This run uses the IHP SG13G2 PDK with a modified .lib file. The gates' delay, capacitance and power values were changed, so the results differ from those of the original IHP SG13G2. The other PDK files (.lef, .gds, wire RC) are unchanged.

==> src/rtl/fht_but_pipe.sv <==
// Radix-2 FHT butterfly: y0/y1 = x0 +/- (cos*x1 + sin*x2), three register stages,
// valid/ready flow control with a global stall, optional halving, output saturation
// and a saturating count of clipped output samples.
module fht_but_pipe #(
    parameter int unsigned D_BIT      = 16,
    parameter int unsigned W_BIT      = 16,
    parameter int unsigned SCALE_MODE = 1,
    parameter int unsigned OVF_BIT    = 16
) (
    input  logic                      iCLK,
    input  logic                      iRESET,
    input  logic                      iVALID,
    output logic                      oREADY,
    input  logic signed [D_BIT-1:0]   iX_0,
    input  logic signed [D_BIT-1:0]   iX_1,
    input  logic signed [D_BIT-1:0]   iX_2,
    input  logic signed [W_BIT-1:0]   iSIN,
    input  logic signed [W_BIT-1:0]   iCOS,
    output logic                      oVALID,
    input  logic                      iREADY,
    output logic signed [D_BIT-1:0]   oY_0,
    output logic signed [D_BIT-1:0]   oY_1,
    output logic                      oOVF,
    input  logic                      iCLR_CNT,
    output logic [OVF_BIT-1:0]        oOVF_CNT
);

    localparam int unsigned P_BIT = D_BIT + W_BIT;   // product width
    localparam int unsigned S_BIT = P_BIT + 1;       // product sum width
    localparam int unsigned T_BIT = D_BIT + 2;       // rotated term width
    localparam int unsigned A_BIT = D_BIT + 3;       // exact butterfly width
    localparam int unsigned SHIFT = W_BIT - 2;       // twiddle unity exponent

    localparam logic signed [S_BIT-1:0] RND   = S_BIT'(2 ** (W_BIT - 3));
    localparam logic signed [A_BIT-1:0] ONE_A = A_BIT'(1);
    localparam logic signed [A_BIT-1:0] MAX_A = A_BIT'((2 ** (D_BIT - 1)) - 1);
    localparam logic signed [A_BIT-1:0] MIN_A = -MAX_A - ONE_A;

    logic                      en;
    logic                      v1;
    logic                      v2;
    logic signed [P_BIT-1:0]   p1_q;
    logic signed [P_BIT-1:0]   p2_q;
    logic signed [D_BIT-1:0]   x0_1;
    logic signed [D_BIT-1:0]   x0_2;
    logic signed [S_BIT-1:0]   s_c;
    logic signed [T_BIT-1:0]   t_c;
    logic signed [T_BIT-1:0]   t_q;
    logic signed [A_BIT-1:0]   a_c;
    logic signed [A_BIT-1:0]   b_c;
    logic signed [A_BIT-1:0]   as_c;
    logic signed [A_BIT-1:0]   bs_c;
    logic signed [D_BIT-1:0]   ya_c;
    logic signed [D_BIT-1:0]   yb_c;
    logic                      clip_a;
    logic                      clip_b;

    // Whole pipeline advances together unless a valid output is being held
    assign en     = iREADY | ~oVALID;
    assign oREADY = en;

    // S1: twiddle products, x0 delayed alongside
    always_ff @(posedge iCLK or negedge iRESET) begin
        if (!iRESET) begin
            v1   <= 1'b0;
            p1_q <= '0;
            p2_q <= '0;
            x0_1 <= '0;
        end else if (en) begin
            v1 <= iVALID;
            if (iVALID) begin
                p1_q <= P_BIT'(iCOS) * P_BIT'(iX_1);
                p2_q <= P_BIT'(iSIN) * P_BIT'(iX_2);
                x0_1 <= iX_0;
            end
        end
    end

    // S2 combinational: sum products and rescale by the twiddle unity with rounding
    always_comb begin
        s_c = S_BIT'(p1_q) + S_BIT'(p2_q) + RND;
        t_c = T_BIT'(s_c >>> SHIFT);
    end

    // S2: rotated term register
    always_ff @(posedge iCLK or negedge iRESET) begin
        if (!iRESET) begin
            v2   <= 1'b0;
            t_q  <= '0;
            x0_2 <= '0;
        end else if (en) begin
            v2 <= v1;
            if (v1) begin
                t_q  <= t_c;
                x0_2 <= x0_1;
            end
        end
    end

    // S3 combinational: exact butterfly, optional round-half-up halving
    always_comb begin
        a_c  = A_BIT'(x0_2) + A_BIT'(t_q);
        b_c  = A_BIT'(x0_2) - A_BIT'(t_q);
        as_c = (SCALE_MODE != 0) ? ((a_c + ONE_A) >>> 1) : a_c;
        bs_c = (SCALE_MODE != 0) ? ((b_c + ONE_A) >>> 1) : b_c;
    end

    // S3 combinational: clamp both results into the output range
    always_comb begin
        ya_c   = as_c[D_BIT-1:0];
        yb_c   = bs_c[D_BIT-1:0];
        clip_a = 1'b0;
        clip_b = 1'b0;
        if (as_c > MAX_A) begin
            ya_c   = MAX_A[D_BIT-1:0];
            clip_a = 1'b1;
        end else if (as_c < MIN_A) begin
            ya_c   = MIN_A[D_BIT-1:0];
            clip_a = 1'b1;
        end
        if (bs_c > MAX_A) begin
            yb_c   = MAX_A[D_BIT-1:0];
            clip_b = 1'b1;
        end else if (bs_c < MIN_A) begin
            yb_c   = MIN_A[D_BIT-1:0];
            clip_b = 1'b1;
        end
    end

    // S3: output register, held while downstream stalls
    always_ff @(posedge iCLK or negedge iRESET) begin
        if (!iRESET) begin
            oVALID <= 1'b0;
            oY_0   <= '0;
            oY_1   <= '0;
            oOVF   <= 1'b0;
        end else if (en) begin
            oVALID <= v2;
            if (v2) begin
                oY_0 <= ya_c;
                oY_1 <= yb_c;
                oOVF <= clip_a | clip_b;
            end
        end
    end

    // Overflow counter: counts transferred clipped samples, sticks at all-ones, clear wins
    always_ff @(posedge iCLK or negedge iRESET) begin
        if (!iRESET) begin
            oOVF_CNT <= '0;
        end else if (iCLR_CNT) begin
            oOVF_CNT <= '0;
        end else if (oVALID && iREADY && oOVF && (oOVF_CNT != '1)) begin
            oOVF_CNT <= oOVF_CNT + OVF_BIT'(1);
        end
    end

endmodule
==> config.mk <==
export PLATFORM = ihp-sg13g2
export DESIGN_NAME = fht_but_pipe
export DESIGN_NICKNAME = d
export VERILOG_FILES = /design/src/rtl/fht_but_pipe.sv
export SDC_FILE = /design/constraint.sdc
export NUM_CORES = 2
export LEC_CHECK = 0
export ABC_CLOCK_PERIOD_IN_PS = 7400
export BUFFER_PORTS_ARGS = -buffer_cell sg13g2_buf_1
export CORE_MARGIN = 35
export CORE_UTILIZATION = 35
export DETAILED_ROUTE_END_ITERATION = 6
export GPL_TIMING_DRIVEN = 0
export LIB_FILES = /design/modified/sg13g2_stdcell_typ_1p20V_25C.lib
export SYNTH_ARGS = -nofsm -noshare
export SYNTH_HDL_FRONTEND = slang
export SYNTH_SLANG_ARGS = --single-unit
==> constraint.sdc <==
create_clock -name iCLK -period 7.4 [get_ports iCLK]
set_clock_uncertainty 0.15 [all_clocks]
set_input_delay 1.11 -clock iCLK [delete_from_list [all_inputs] [get_ports iCLK]]
set_output_delay 1.11 -clock iCLK [all_outputs]
set_load 0.02 [all_outputs]
==> ihp-sg13g2_excerpts/config.mk <==
# Some lines of ihp-sg13g2/config.mk
# The design's config.mk overrides what is set with ?=.
export DONT_USE_CELLS += \
sg13g2_lgcp_1 \
sg13g2_sighold \
sg13g2_slgcp_1 \
sg13g2_dfrbp_2
export CORE_MARGIN ?= 17.5
export PLACE_DENSITY ?= 0.65
export MIN_ROUTING_LAYER    ?= Metal2
export MAX_ROUTING_LAYER    ?= Metal5
==> ihp-sg13g2_excerpts/tech.lef <==
# Some lines of ihp-sg13g2/lef/sg13g2_tech.lef
LAYER Metal1
  TYPE ROUTING ;
  DIRECTION HORIZONTAL ;
  PITCH 0.42 ;
  WIDTH 0.16 ;
END Metal1
LAYER Metal2
  TYPE ROUTING ;
  DIRECTION VERTICAL ;
  PITCH 0.48 ;
  WIDTH 0.20 ;
END Metal2
LAYER Metal3
  TYPE ROUTING ;
  DIRECTION HORIZONTAL ;
  PITCH 0.42 ;
  WIDTH 0.20 ;
END Metal3
LAYER Metal4
  TYPE ROUTING ;
  DIRECTION VERTICAL ;
  PITCH 0.48 ;
  WIDTH 0.20 ;
END Metal4
LAYER Metal5
  TYPE ROUTING ;
  DIRECTION HORIZONTAL ;
  PITCH 0.42 ;
  WIDTH 0.20 ;
END Metal5
# Some lines of ihp-sg13g2/lef/sg13g2_stdcell.lef
SITE CoreSite
  CLASS CORE ;
  SIZE 0.48 BY 3.78 ;
END CoreSite
==> ihp-sg13g2_excerpts/setRC.tcl <==
# Some lines of ihp-sg13g2/setRC.tcl
# kohm/um and pF/um, for estimates until the routed wires are extracted.
set_layer_rc -layer Metal2 -resistance 2.53519E-03 -capacitance 1.69121E-04
set_layer_rc -layer Metal3 -resistance 1.54329E-03 -capacitance 1.82832E-04
set_layer_rc -layer Metal4 -resistance 6.31424E-04 -capacitance 1.66454E-04
set_layer_rc -layer Metal5 -resistance 6.84051E-04 -capacitance 8.57431E-05
set_wire_rc -signal -resistance 2.07259E-03 -capacitance 1.73072E-04
set_wire_rc -clock -resistance 2.48603E-03 -capacitance 1.44812E-04
==> ihp-sg13g2_excerpts/modified/cells.lib <==
/* modified .lib: these are not the original PDK's values */
/* An excerpt, not the whole library; the values are the modified ones that the flow read. It holds,
   for a selection of cell families, the type with the most total area after synthesis. Some cells
   of the worst setup path after layout are included. Delay tables are given for some arcs of that
   path, cut to the rows and columns near its slews and loads. Where several tables fit an arc's
   edges, the slowest sets its delay; tables that set no delay on this path are left out. Further
   tables are examples, with their first few index points only. Everything else is left out. */
/* /design/modified/sg13g2_stdcell_typ_1p20V_25C.lib (modified) */
library (sg13g2_stdcell_typ_1p20V_25C) {
  delay_model : table_lookup;
  capacitive_load_unit (1,pf);
  leakage_power_unit : "1pW";
  time_unit : "1ns";
  voltage_unit : "1V";
  nom_voltage : 1.2;
  power_lut_template (POWER_7x7ds1) {
    variable_1 : input_transition_time;
    variable_2 : total_output_net_capacitance;
  }
  lu_table_template (TIMING_DELAY_7x7ds1) {
    variable_1 : input_net_transition;
    variable_2 : total_output_net_capacitance;
  }
  power_lut_template (passive_POWER_7x1ds1) {
    variable_1 : input_transition_time;
  }
  cell (sg13g2_a21oi_1) {
    area : 9.072;
    cell_leakage_power : 238.112;
    pin (Y) {
      direction : "output";
      function : "!((A1*A2)+B1)";
    }
    pin (A1) {
      direction : "input";
      capacitance : 0.00217002;
      rise_capacitance : 0.00214986;
      fall_capacitance : 0.00219018;
    }
    pin (A2) {
      direction : "input";
      capacitance : 0.00219563;
      rise_capacitance : 0.00222899;
      fall_capacitance : 0.00216228;
    }
    pin (B1) {
      direction : "input";
      capacitance : 0.00207237;
      rise_capacitance : 0.00212314;
      fall_capacitance : 0.00202161;
    }
  }
  cell (sg13g2_a221oi_1) {
    area : 14.5152;
    pin (Y) {
      direction : "output";
      function : "!((A1*A2)+(B1*B2)+C1)";
      timing () {
        related_pin : "B1";
        timing_sense : negative_unate;
        timing_type : combinational;
        when : "(A1 * !A2 * B2 * !C1)";
        cell_rise (TIMING_DELAY_7x7ds1) {
          index_1 ("0.0186, 0.0966");
          index_2 ("0.001, 0.0234, 0.039");
          values ( \
            "0.120249, 0.373252, 0.546572", \
            "0.153852, 0.410697, 0.584769" \
          );
        }
      }
    }
    pin (A1) {
      direction : "input";
      capacitance : 0.00213592;
      rise_capacitance : 0.0021177;
      fall_capacitance : 0.00215413;
    }
    pin (A2) {
      direction : "input";
      capacitance : 0.00216178;
      rise_capacitance : 0.00219655;
      fall_capacitance : 0.00212702;
    }
    pin (B1) {
      direction : "input";
      capacitance : 0.00210566;
      rise_capacitance : 0.00209967;
      fall_capacitance : 0.00211165;
    }
    pin (B2) {
      direction : "input";
      capacitance : 0.00217482;
      rise_capacitance : 0.00222138;
      fall_capacitance : 0.00212828;
    }
    pin (C1) {
      direction : "input";
      capacitance : 0.00205625;
      rise_capacitance : 0.00211203;
      fall_capacitance : 0.00200047;
    }
  }
  cell (sg13g2_and2_1) {
    area : 9.072;
    cell_leakage_power : 154.123;
    pin (X) {
      direction : "output";
      function : "(A*B)";
      timing () {
        related_pin : "A";
        timing_sense : positive_unate;
        timing_type : combinational;
        cell_rise (TIMING_DELAY_7x7ds1) {
          index_1 ("0.0186, 0.0966, 0.174");
          index_2 ("0.001, 0.0234");
          values ( \
            "0.0603307, 0.122925", \
            "0.0896234, 0.153103", \
            "0.108846, 0.173077" \
          );
        }
      }
    }
    pin (A) {
      direction : "input";
      capacitance : 0.00249171;
      rise_capacitance : 0.00249348;
      fall_capacitance : 0.00248993;
    }
    pin (B) {
      direction : "input";
      capacitance : 0.0024854;
      rise_capacitance : 0.00253771;
      fall_capacitance : 0.00243309;
    }
  }
  cell (sg13g2_buf_1) {
    area : 7.2576;
    cell_leakage_power : 132.38;
    pin (X) {
      direction : "output";
      function : "A";
    }
    pin (A) {
      direction : "input";
      capacitance : 0.00178808;
      rise_capacitance : 0.00181126;
      fall_capacitance : 0.0017649;
    }
  }
  cell (sg13g2_buf_8) {
    area : 23.5872;
    pin (X) {
      direction : "output";
      function : "A";
      timing () {
        related_pin : "A";
        timing_sense : positive_unate;
        timing_type : combinational;
        cell_rise (TIMING_DELAY_7x7ds1) {
          index_1 ("0.0186, 0.0966, 0.174, 0.3294, 0.6408");
          index_2 ("0.001, 0.1872");
          values ( \
            "0.069838, 0.160889", \
            "0.117098, 0.209619", \
            "0.147845, 0.24282", \
            "0.192305, 0.292859", \
            "0.253605, 0.366104" \
          );
        }
      }
    }
    pin (A) {
      direction : "input";
      capacitance : 0.00676697;
      rise_capacitance : 0.00687999;
      fall_capacitance : 0.00665395;
    }
  }
  cell (sg13g2_dfrbpq_1) {
    area : 48.9888;
    cell_leakage_power : 924.034;
    pin (Q) {
      direction : "output";
      function : "IQ";
      timing () {
        related_pin : "CLK";
        timing_sense : non_unate;
        timing_type : rising_edge;
        cell_rise (TIMING_DELAY_7x7ds1) {
          index_1 ("0.0186, 0.0966, 0.174");
          index_2 ("0.001, 0.0234, 0.039");
          values ( \
            "0.17038, 0.241496, 0.28871", \
            "0.211332, 0.283075, 0.330416", \
            "0.239312, 0.310923, 0.358251" \
          );
        }
      }
    }
    pin (CLK) {
      direction : "input";
      capacitance : 0.00243732;
      rise_capacitance : 0.00261303;
      fall_capacitance : 0.00223232;
      internal_power () {
        rise_power (passive_POWER_7x1ds1) {
          index_1 ("0.0186, 0.0966, 0.174");
          values ( \
            "0.0183377, 0.0176964, 0.0177403" \
          );
        }
      }
    }
    pin (D) {
      direction : "input";
      capacitance : 0.00124927;
      rise_capacitance : 0.00124039;
      fall_capacitance : 0.00125815;
    }
    pin (RESET_B) {
      direction : "input";
      capacitance : 0.00447626;
      rise_capacitance : 0.004485;
      fall_capacitance : 0.00446897;
    }
    ff (IQ,IQN) {
      clear : "RESET_B'";
      clocked_on : "CLK";
      next_state : "D";
    }
  }
  cell (sg13g2_inv_1) {
    area : 5.4432;
    cell_leakage_power : 93.8748;
    pin (Y) {
      direction : "output";
      function : "!(A)";
      timing () {
        related_pin : "A";
        timing_sense : negative_unate;
        timing_type : combinational;
        cell_rise (TIMING_DELAY_7x7ds1) {
          index_1 ("0.0186, 0.0966, 0.174");
          index_2 ("0.001, 0.0234");
          values ( \
            "0.0224155, 0.0925376", \
            "0.0434184, 0.138843", \
            "0.0539106, 0.175523" \
          );
        }
      }
    }
    pin (A) {
      direction : "input";
      capacitance : 0.00263805;
      rise_capacitance : 0.00268566;
      fall_capacitance : 0.00259045;
    }
  }
  cell (sg13g2_mux2_1) {
    area : 18.144;
    cell_leakage_power : 283.29;
    pin (X) {
      direction : "output";
      function : "(!S*A0)+(S*A1)";
      timing () {
        related_pin : "A0";
        timing_sense : positive_unate;
        timing_type : combinational;
        cell_rise (TIMING_DELAY_7x7ds1) {
          index_1 ("0.0186, 0.0966, 0.174");
          index_2 ("0.001, 0.0234");
          values ( \
            "0.123642, 0.234164", \
            "0.179222, 0.290264", \
            "0.217043, 0.329483" \
          );
        }
      }
    }
    pin (A0) {
      direction : "input";
      capacitance : 0.00222444;
      rise_capacitance : 0.00225841;
      fall_capacitance : 0.00219046;
    }
    pin (A1) {
      direction : "input";
      capacitance : 0.00230769;
      rise_capacitance : 0.00234152;
      fall_capacitance : 0.00227386;
    }
    pin (S) {
      direction : "input";
      capacitance : 0.00404025;
      rise_capacitance : 0.00407727;
      fall_capacitance : 0.00400322;
    }
  }
  cell (sg13g2_nand2_1) {
    area : 7.2576;
    cell_leakage_power : 146.242;
    pin (Y) {
      direction : "output";
      function : "!(A*B)";
      internal_power () {
        related_pin : "B";
        rise_power (POWER_7x7ds1) {
          index_1 ("0.0186, 0.0966, 0.174");
          index_2 ("0.001, 0.0234, 0.039");
          values ( \
            "0.00224424, 0.00241398, 0.00238558", \
            "0.00206872, 0.00225736, 0.00226334", \
            "0.00220257, 0.00218641, 0.00222911" \
          );
        }
      }
    }
    pin (A) {
      direction : "input";
      capacitance : 0.00271277;
      rise_capacitance : 0.00275198;
      fall_capacitance : 0.00267357;
    }
    pin (B) {
      direction : "input";
      capacitance : 0.00279943;
      rise_capacitance : 0.00291027;
      fall_capacitance : 0.00268859;
    }
  }
  cell (sg13g2_nand3_1) {
    area : 9.072;
    pin (Y) {
      direction : "output";
      function : "!(A*B*C)";
      timing () {
        related_pin : "A";
        timing_sense : negative_unate;
        timing_type : combinational;
        cell_rise (TIMING_DELAY_7x7ds1) {
          index_1 ("0.0966, 0.174");
          index_2 ("0.001, 0.0234, 0.039");
          values ( \
            "0.0458436, 0.123102, 0.164607", \
            "0.0567695, 0.154866, 0.201154" \
          );
        }
      }
    }
    pin (A) {
      direction : "input";
      capacitance : 0.00270698;
      rise_capacitance : 0.0027408;
      fall_capacitance : 0.00267317;
    }
    pin (B) {
      direction : "input";
      capacitance : 0.00282892;
      rise_capacitance : 0.00292802;
      fall_capacitance : 0.00272983;
    }
    pin (C) {
      direction : "input";
      capacitance : 0.00280042;
      rise_capacitance : 0.00291423;
      fall_capacitance : 0.0026866;
    }
  }
  cell (sg13g2_nor2_1) {
    area : 7.2576;
    cell_leakage_power : 180.773;
    pin (Y) {
      direction : "output";
      function : "!(A+B)";
    }
    pin (A) {
      direction : "input";
      capacitance : 0.00291905;
      rise_capacitance : 0.00289169;
      fall_capacitance : 0.00294641;
    }
    pin (B) {
      direction : "input";
      capacitance : 0.0028023;
      rise_capacitance : 0.00287306;
      fall_capacitance : 0.00273153;
    }
  }
  cell (sg13g2_nor2_2) {
    area : 10.8864;
    pin (Y) {
      direction : "output";
      function : "!(A+B)";
      timing () {
        related_pin : "A";
        timing_sense : negative_unate;
        timing_type : combinational;
        cell_fall (TIMING_DELAY_7x7ds1) {
          index_1 ("0.174, 0.3294");
          index_2 ("0.001, 0.0234, 0.039");
          values ( \
            "0.096526, 0.183276, 0.225037", \
            "0.125681, 0.245623, 0.301006" \
          );
        }
      }
    }
    pin (A) {
      direction : "input";
      capacitance : 0.00557119;
      rise_capacitance : 0.0055273;
      fall_capacitance : 0.00561508;
    }
    pin (B) {
      direction : "input";
      capacitance : 0.00538015;
      rise_capacitance : 0.00552108;
      fall_capacitance : 0.00523921;
    }
  }
  cell (sg13g2_o21ai_1) {
    area : 9.072;
    cell_leakage_power : 276.075;
    pin (Y) {
      direction : "output";
      function : "!((A1+A2)*B1)";
      timing () {
        related_pin : "A2";
        timing_sense : negative_unate;
        timing_type : combinational;
        cell_rise (TIMING_DELAY_7x7ds1) {
          index_1 ("0.0186, 0.0966, 0.174");
          index_2 ("0.001, 0.0234");
          values ( \
            "0.0643322, 0.238", \
            "0.0966871, 0.277191", \
            "0.119396, 0.315475" \
          );
        }
      }
    }
    pin (A1) {
      direction : "input";
      capacitance : 0.00273096;
      rise_capacitance : 0.00280599;
      fall_capacitance : 0.00265593;
    }
    pin (A2) {
      direction : "input";
      capacitance : 0.00270589;
      rise_capacitance : 0.00285731;
      fall_capacitance : 0.00255446;
    }
    pin (B1) {
      direction : "input";
      capacitance : 0.0025998;
      rise_capacitance : 0.00267269;
      fall_capacitance : 0.00252691;
    }
  }
  cell (sg13g2_or2_1) {
    area : 9.072;
    cell_leakage_power : 122.938;
    pin (X) {
      direction : "output";
      function : "(A+B)";
      timing () {
        related_pin : "A";
        timing_sense : positive_unate;
        timing_type : combinational;
        cell_rise (TIMING_DELAY_7x7ds1) {
          index_1 ("0.0186, 0.0966, 0.174");
          index_2 ("0.001, 0.0234");
          values ( \
            "0.0862411, 0.187182", \
            "0.143102, 0.244843", \
            "0.17977, 0.282842" \
          );
        }
      }
    }
    pin (A) {
      direction : "input";
      capacitance : 0.00170344;
      rise_capacitance : 0.00169692;
      fall_capacitance : 0.00170995;
    }
    pin (B) {
      direction : "input";
      capacitance : 0.00158501;
      rise_capacitance : 0.00162078;
      fall_capacitance : 0.00154924;
    }
  }
  cell (sg13g2_xnor2_1) {
    area : 14.5152;
    cell_leakage_power : 243.459;
    pin (Y) {
      direction : "output";
      function : "!(A^B)";
      timing () {
        related_pin : "A";
        timing_sense : positive_unate;
        timing_type : combinational;
        when : "B";
        cell_fall (TIMING_DELAY_7x7ds1) {
          index_1 ("0.0186, 0.0966");
          index_2 ("0.001, 0.0234");
          values ( \
            "0.0768884, 0.181386", \
            "0.115273, 0.21999" \
          );
        }
      }
      internal_power () {
        related_pin : "B";
        rise_power (POWER_7x7ds1) {
          index_1 ("0.0186, 0.0966, 0.174");
          index_2 ("0.001, 0.0234, 0.039");
          values ( \
            "0.0132843, 0.0132291, 0.0129277", \
            "0.0127212, 0.0129845, 0.0129205", \
            "0.0127305, 0.0130077, 0.0129159" \
          );
        }
      }
    }
    pin (A) {
      direction : "input";
      capacitance : 0.0037666;
      rise_capacitance : 0.00378884;
      fall_capacitance : 0.00374436;
    }
    pin (B) {
      direction : "input";
      capacitance : 0.00340917;
      rise_capacitance : 0.00342344;
      fall_capacitance : 0.0033949;
    }
  }
}
# results with the modified .lib
; Yosys cells after proc, flatten, opt, wreduce, memory -nomap -nowiden
; Cells that the tools add are included.
[classes]
addsub = 7
multipliers = 2
order_cmp = 4
n_eq_ne = 1
n_mux = 10
n_bitwise = 3
n_reduce_logical = 7
[op_table]
columns = cell, n
row1 = 16-bit two-way mux, 6
row2 = 16-bit by 16-bit multiplier with 32-bit output, 2
row3 = 19-bit by 2-bit adder with 19-bit output (second input constant), 2
row4 = 18-bit by 16-bit greater-than comparator with 1-bit output (second input constant), 2
row5 = 18-bit by 16-bit less-than comparator with 1-bit output (second input constant), 2
row6 = 32-bit by 15-bit adder with 32-bit output (second input constant), 1
row7 = 32-bit adder, 1
row8 = 16-bit by 18-bit adder with 19-bit output, 1
row9 = 16-bit by 18-bit subtractor with 19-bit output, 1
row10 = 16-bit by 1-bit adder with 16-bit output (second input constant), 1
row11 = 16-bit != test (second input constant), 1
row12 = 2-bit AND reduction, 3
row13 = 1-bit two-way mux, 4
row14 = 1-bit logical AND, 3
row15 = 1-bit bitwise OR, 2
row16 = 2-bit nonzero test, 1
row17 = 1-bit NOT, 1
[word_totals]
ff_bits = 166
in_bits = 85
output_inout_bits = 51
wordCells = 46

; Depth between registers and ports, before layout
[depth]
ltp_word = 6
mapped_depth = 37

; Least setup slack after synthesis
; No wires, ideal clock.
[synth_path]
kind = input -> register
from = input iX_1[3]
to = register p1_q[31]
arrival_time_ps = 5024
t_required_ps = 7111
path_slack_ps = 2087
cell_stages = 33
n_path_buf = 8
path_cell_list = buf_8 -> buf_8 -> nand2_2 -> xnor2_1 -> xnor2_1 -> buf_2 -> or2_1 -> buf_1 -> a22oi_1 -> buf_2 -> nor3_2 -> o21ai_1 -> a221oi_1 -> nor4_2 -> xor2_1 -> xor2_1 -> xnor2_1 -> buf_8 -> nor2_1 -> or3_2 -> o21ai_1 -> buf_8 -> a21oi_2 -> o21ai_1 -> o21ai_1 -> buf_4 -> a221oi_1 -> nand3_1 -> a21oi_2 -> a21oi_2 -> o21ai_1 -> xnor2_1 -> o21ai_1
[synth_between]
elab_chain_cells = 1
[synth_lines]
columns = item, line_no
row1 = from (decl), 15  ; input logic signed [D_BIT-1:0] iX_1,
row2 = 16-bit by 16-bit multiplier with 32-bit output, 72  ; p1_q <= P_BIT'(iCOS) * P_BIT'(iX_1);
row3 = to (signal assigned), 72
row4 = to (decl), 42  ; logic signed [P_BIT-1:0] p1_q;
; Every way passes these cells.
; A chain may end at the register's enable or synchronous reset.

; Final worst setup path
[layout_path]
from = input iX_2[7]
to = register p2_q[31]
[layout_between]
elab_chain_cells = 1
[layout_lines]
columns = item, line_no
row1 = from (decl), 16  ; input logic signed [D_BIT-1:0] iX_2,
row2 = 16-bit by 16-bit multiplier with 32-bit output, 73  ; p2_q <= P_BIT'(iSIN) * P_BIT'(iX_2);
row3 = to (signal assigned), 73
row4 = to (decl), 43  ; logic signed [P_BIT-1:0] p2_q;
; Every way passes these cells.

; Use of the excerpt's cells after synthesis
[synth_cell_usage]
columns = cell, n, total_area_um2
row1 = xnor2_1, 921, 13368.5
row2 = dfrbpq_1, 166, 8132.1
row3 = nand2_1, 957, 6945.5
row4 = o21ai_1, 685, 6214.3
row5 = buf_1, 455, 3302.2
row6 = a21oi_1, 334, 3030.0
row7 = nor2_1, 379, 2750.6
row8 = buf_8, 99, 2335.1
row9 = and2_1, 168, 1524.1
row10 = or2_1, 149, 1351.7
row11 = nand3_1, 115, 1043.3
row12 = mux2_1, 51, 925.3
row13 = inv_1, 163, 887.2
row14 = a221oi_1, 55, 798.3
row15 = nor2_2, 15, 163.3
row16 = other types (24), 1369, 16380.2
row17 = all cells, 6081, 69152.0

; Cell delays on the worst setup path of the routed design
; Extracted parasitics: loads include the wires, and delays are computed at the effective capacitance, not at the whole load.
[layout_path_start]
kind = input -> register
input_arrival_ns = 1.1100
[layout_arcs]
columns = cell, pins, edges, wire_delay_in_ns, in_slew_ns, output_load_pF, arc_delay_ns
row1 = buf_1, A->X, rise->rise, 0.0001, 0.0002, 0.0103, 0.0863
row2 = buf_8, A->X, rise->rise, 0.0000, 0.0622, 0.0173, 0.1042
row3 = buf_1, A->X, rise->rise, 0.0002, 0.0299, 0.0440, 0.2218
row4 = buf_4, A->X, rise->rise, 0.0006, 0.2298, 0.0122, 0.2095
row5 = buf_1, A->X, rise->rise, 0.0001, 0.0491, 0.0391, 0.2155
row6 = buf_8, A->X, rise->rise, 0.0003, 0.2056, 0.0223, 0.1678
row7 = buf_1, A->X, rise->rise, 0.0002, 0.0413, 0.0516, 0.2545
row8 = buf_4, A->X, rise->rise, 0.0004, 0.2683, 0.0293, 0.2421
row9 = buf_1, A->X, rise->rise, 0.0004, 0.0678, 0.0663, 0.3192
row10 = o21ai_1, A2->Y, rise->fall, 0.0004, 0.3423, 0.0052, 0.1323
row11 = a221oi_1, B2->Y, fall->rise, 0.0000, 0.0932, 0.0091, 0.2615
row12 = buf_1, A->X, rise->rise, 0.0001, 0.2239, 0.0178, 0.2049
row13 = (+12 left out), n/a, n/a, n/a, n/a, n/a, n/a
row14 = nor4_2, A->Y, fall->rise, 0.0001, 0.0612, 0.0116, 0.2888
row15 = o21ai_1, A1->Y, rise->fall, 0.0002, 0.2407, 0.0118, 0.1766
row16 = nand3_1, A->Y, fall->rise, 0.0003, 0.1198, 0.0092, 0.0794
row17 = nand3_1, A->Y, rise->fall, 0.0001, 0.0618, 0.0065, 0.0866
row18 = a221oi_1, B1->Y, fall->rise, 0.0000, 0.0753, 0.0076, 0.2200
row19 = o21ai_1, A2->Y, rise->fall, 0.0001, 0.2033, 0.0093, 0.1382
row20 = a221oi_1, A1->Y, fall->rise, 0.0001, 0.0918, 0.0065, 0.2304
row21 = nor2_2, A->Y, rise->fall, 0.0001, 0.1930, 0.0121, 0.1451
row22 = o21ai_1, A1->Y, fall->rise, 0.0001, 0.0929, 0.0039, 0.1260
row23 = nand2_1, B->Y, rise->fall, 0.0000, 0.0920, 0.0049, 0.0713
row24 = xnor2_1, A->Y, fall->fall, 0.0000, 0.0430, 0.0031, 0.0989
row25 = o21ai_1, A2->Y, fall->rise, 0.0000, 0.0441, 0.0048, 0.1046
[layout_capture]
arrival_time_ns = 7.0534
t_required_ns = 7.4445
path_slack_ns = 0.3911

# results with the modified .lib
==> flow_summary_export.csv <==
group,metric,value,unit
die,taps,0,
clock_network,clock_latency,0.36,ns
min_path,hold_path_class,"flop to flop",
route,top_layer_used,"Metal5",
logic_synthesis,yosysTopAreaCell,"xnor2_1",
logic_synthesis,yosys_warnings,1,
logic_synthesis,ys_top_cells_by_area,"xnor2_1 19%, dfrbpq_1 12%, nand2_1 10%, o21ai_1 9.0%, xor2_1 6.0%",
power,vdd_drop_max,25300,uV
cells_and_area,drive_above_1_share,0.0773,
die,core,195000,um2
clock_network,cts.clk_slew.worst_paths,0.03,ns
critical_path,reg2reg_from,"x0_2[2]$_DFFE_PN0P_",
critical_path,r2r-end,"oY_1[1]$_DFFE_PN0P_",
cells_and_area,stdcell_count,6483,
critical_path,max_stage_delay,0.32,ns
critical_path,cpMaxStageDelayCell,"buf_1",
die,die_x,515,um
min_path,whs_path_depth,2,
grt,grt_max_degree,17,
cells_and_area,antenna_cells,0,
grt,global_route.overflow_total,0,
timing,period_share,0.947,
die,die_y,515,um
timing,fin_tns_setup,0,ns
die,pin_count,136,
placed_design,place_area,71700,um2
route,drcViolationCount,0,
clock_network,postCtsSetupBuffers,0,
route,wl_metal3,76800,um
logic_synthesis,yosys.area.top_type_share,0.193,
timing,max_slew_margin,0.803,
timing,fmax,0.143,GHz
placed_design,portBuffers,75,
critical_path,worstRegToRegCells,37,
grt,grt_pass1_wl,252000,um
route,metal4WireLength,8810,um
grt,grt_pass1_vias,38214,
route,vias_per_cell,6.12,
power,p_per_area,251,nW/um2
route,wl_metal2,79400,um
timing,drv_fanout,1,
die,start_util,0.355,
timing,drv_slew,0,
critical_path,r2r_setup_slack,2.12,ns
logic_synthesis,ys_types,39,
timing,max_slew.worst_pin.slew,0.493,ns
clock_network,cts_tree,"built",
critical_path,path_max_fanout,8,
logic_synthesis,synth-seq-cells,166,
route,post_drt_wl_per_cell,25.6,um
die,die_area,265000,um2
critical_path,cp-start-kind,"primary input",
min_path,hold_start,"oY_0[15]$_DFFE_PN0P_",
cells_and_area,fillers,12884,
timing,timing_hold_violations_final,0,
grt,grt_usage,0.0780,
critical_path,cp-end-kind,"flop",
critical_path,cp_common_cell,"o21ai_1",
logic_synthesis,netlist_area,69200,um2
critical_path,crit_arrival,7.05,ns
logic_synthesis,syn-num-nets,6166,
die,core.rowCount,116,
power,power_leakage,13.1,uW
timing,fin_crit,7.01,ns
cells_and_area,final_cell_area,73900,um2
clock_network,cts_buffer_depth,3,
critical_path,cp_data_required_time,7.44,ns
logic_synthesis,yosysMostFrequentCell,"nand2_1",
clock_network,ctsResizeCount,0,
critical_path,critPathKind,"primary input to flop",
grt,antenna_found_initial,0,
cells_and_area,nets,6564,
logic_synthesis,seq_area_frac_synth,0.118,
timing,holdWs,0.143,ns
route,drt_iter0_markers,2380,
job,max_cap_viol_count,0,
timing,setup_viol,0,
logic_synthesis,synth_cells,6081,
timing,rsz0062_at_grt,"no",
placed_design,place_inst,6428,
placed_design,gp_congestion,0.498,
cells_and_area,area_delta_synth_final,6.90,%
logic_synthesis,synth_ff_type,"dfrbpq_1",
route,num_vias,39678,
clock_network,cts_htree_levels,5,
route,firstDrtPassIters,5,
route,ant_nets,0,
min_path,worst_hold_path.endpoint,"oY_0[15]$_DFFE_PN0P_",
run_status,run_status,"complete, but fails checks",
clock_network,clock_sinks,166,
route,totalWireLength,166000,um
clock_network,numCtsBuffers,49,
logic_synthesis,ys_top_cells_by_count,"957 x nand2_1, 921 x xnor2_1, 685 x o21ai_1",
run_status,violations,"fanout limit",
clock_network,root_buffer,"buf_16",
placed_design,dp_hpwl,142000,um
logic_synthesis,syn_area_per_cell,11.4,um2
clock_network,cts-hold-fix-buffers,0,
-- where the power goes --
part / switching, uW / internal, uW
logic: 5590 / 7700
clock network: 325 / 1870
registers: 79.9 / 3000
total: 5990 / 12600
-- sequential cells by signal, indices dropped and copies added, names as in the netlist --
name	cells
oOVF	1
oOVF_CNT	16
oVALID	1
oY_0	16
oY_1	16
p1_q	32
p2_q	32
t_q	18
v1	1
v2	1
x0_1	16
x0_2	16
-- per-stage QoR --
stage,worst slack [ns],utilization,power (uW)
3_5_place_dp,0.0973,0.368,16400
6_report,0.391,0.380,18600
5_1_grt,0.0221,0.380,19900
3_3_place_gp,1.08,0.358,16000
4_1_cts,0.465,0.380,18600
2_1_floorplan,2.09,-,14000
-- how the worst max path moves through the flow --
stage               cells after the start  slack, ns                   end    start
finish                                 36       0.39  p2_q[31]$_DFFE_PN0P_  iX_2[7]
global route                           36       0.02  p2_q[31]$_DFFE_PN0P_  iX_2[7]
CTS                                    36       0.47  p2_q[31]$_DFFE_PN0P_  iX_2[7]
detailed placement                     36        0.1  p2_q[31]$_DFFE_PN0P_  iX_2[7]
global placement                       35       1.08  p1_q[28]$_DFFE_PN0P_  iCOS[0]
floorplan                              33       2.09  p1_q[31]$_DFFE_PN0P_  iX_1[3]
-- layout make-up --
class | instances | area [um2] | area share
clock inverters | 6 | 32.7 | 0.000442
inverters | 164 | 898 | 0.0121
multi-input cells | 4912 | 51000 | 0.689
flip-flops and latches | 166 | 8130 | 0.110
plain buffers | 839 | 9160 | 0.124
repair buffers | 347 | 2520 | 0.0341
clock buffers | 49 | 2220 | 0.0301
-- logic make-up after synthesis --
group                     after synthesis  share of synthesized area
AOI/OAI and AO/OA                    1368                      0.196
xor gates and xnor gates             1208                      0.254
buffers and inverters                1003                      0.145
DFF                                   166                      0.118
muxes                                  51                     0.0134
and+or+nand+nor                      2285                      0.274
-- cell usage in the layout (no fill, tap or decap), drive strengths merged, types with 166 or more instances in the layout --
cell type  count
o21ai        685
nand2        973
dfrbpq       166
inv          170
nor2         394
xor2         287
xnor2        921
buf         1235
a21oi        358
and2         168
-- worst max-delay path, delay by kind of cell --
kind            cells  cell delay (ns)
xor+xnor            4             0.60
simple gates        5             0.68
compound gates     14             2.22
buf+inv            13             2.45
-- layer usage --
layer   vias up  track usage
Metal1    20508            -
Metal2    17804        0.179
Metal3     1319        0.134
Metal4       47      0.00218
Metal5        -     0.000838
Note: power is estimated with default switching activity, not from simulation.
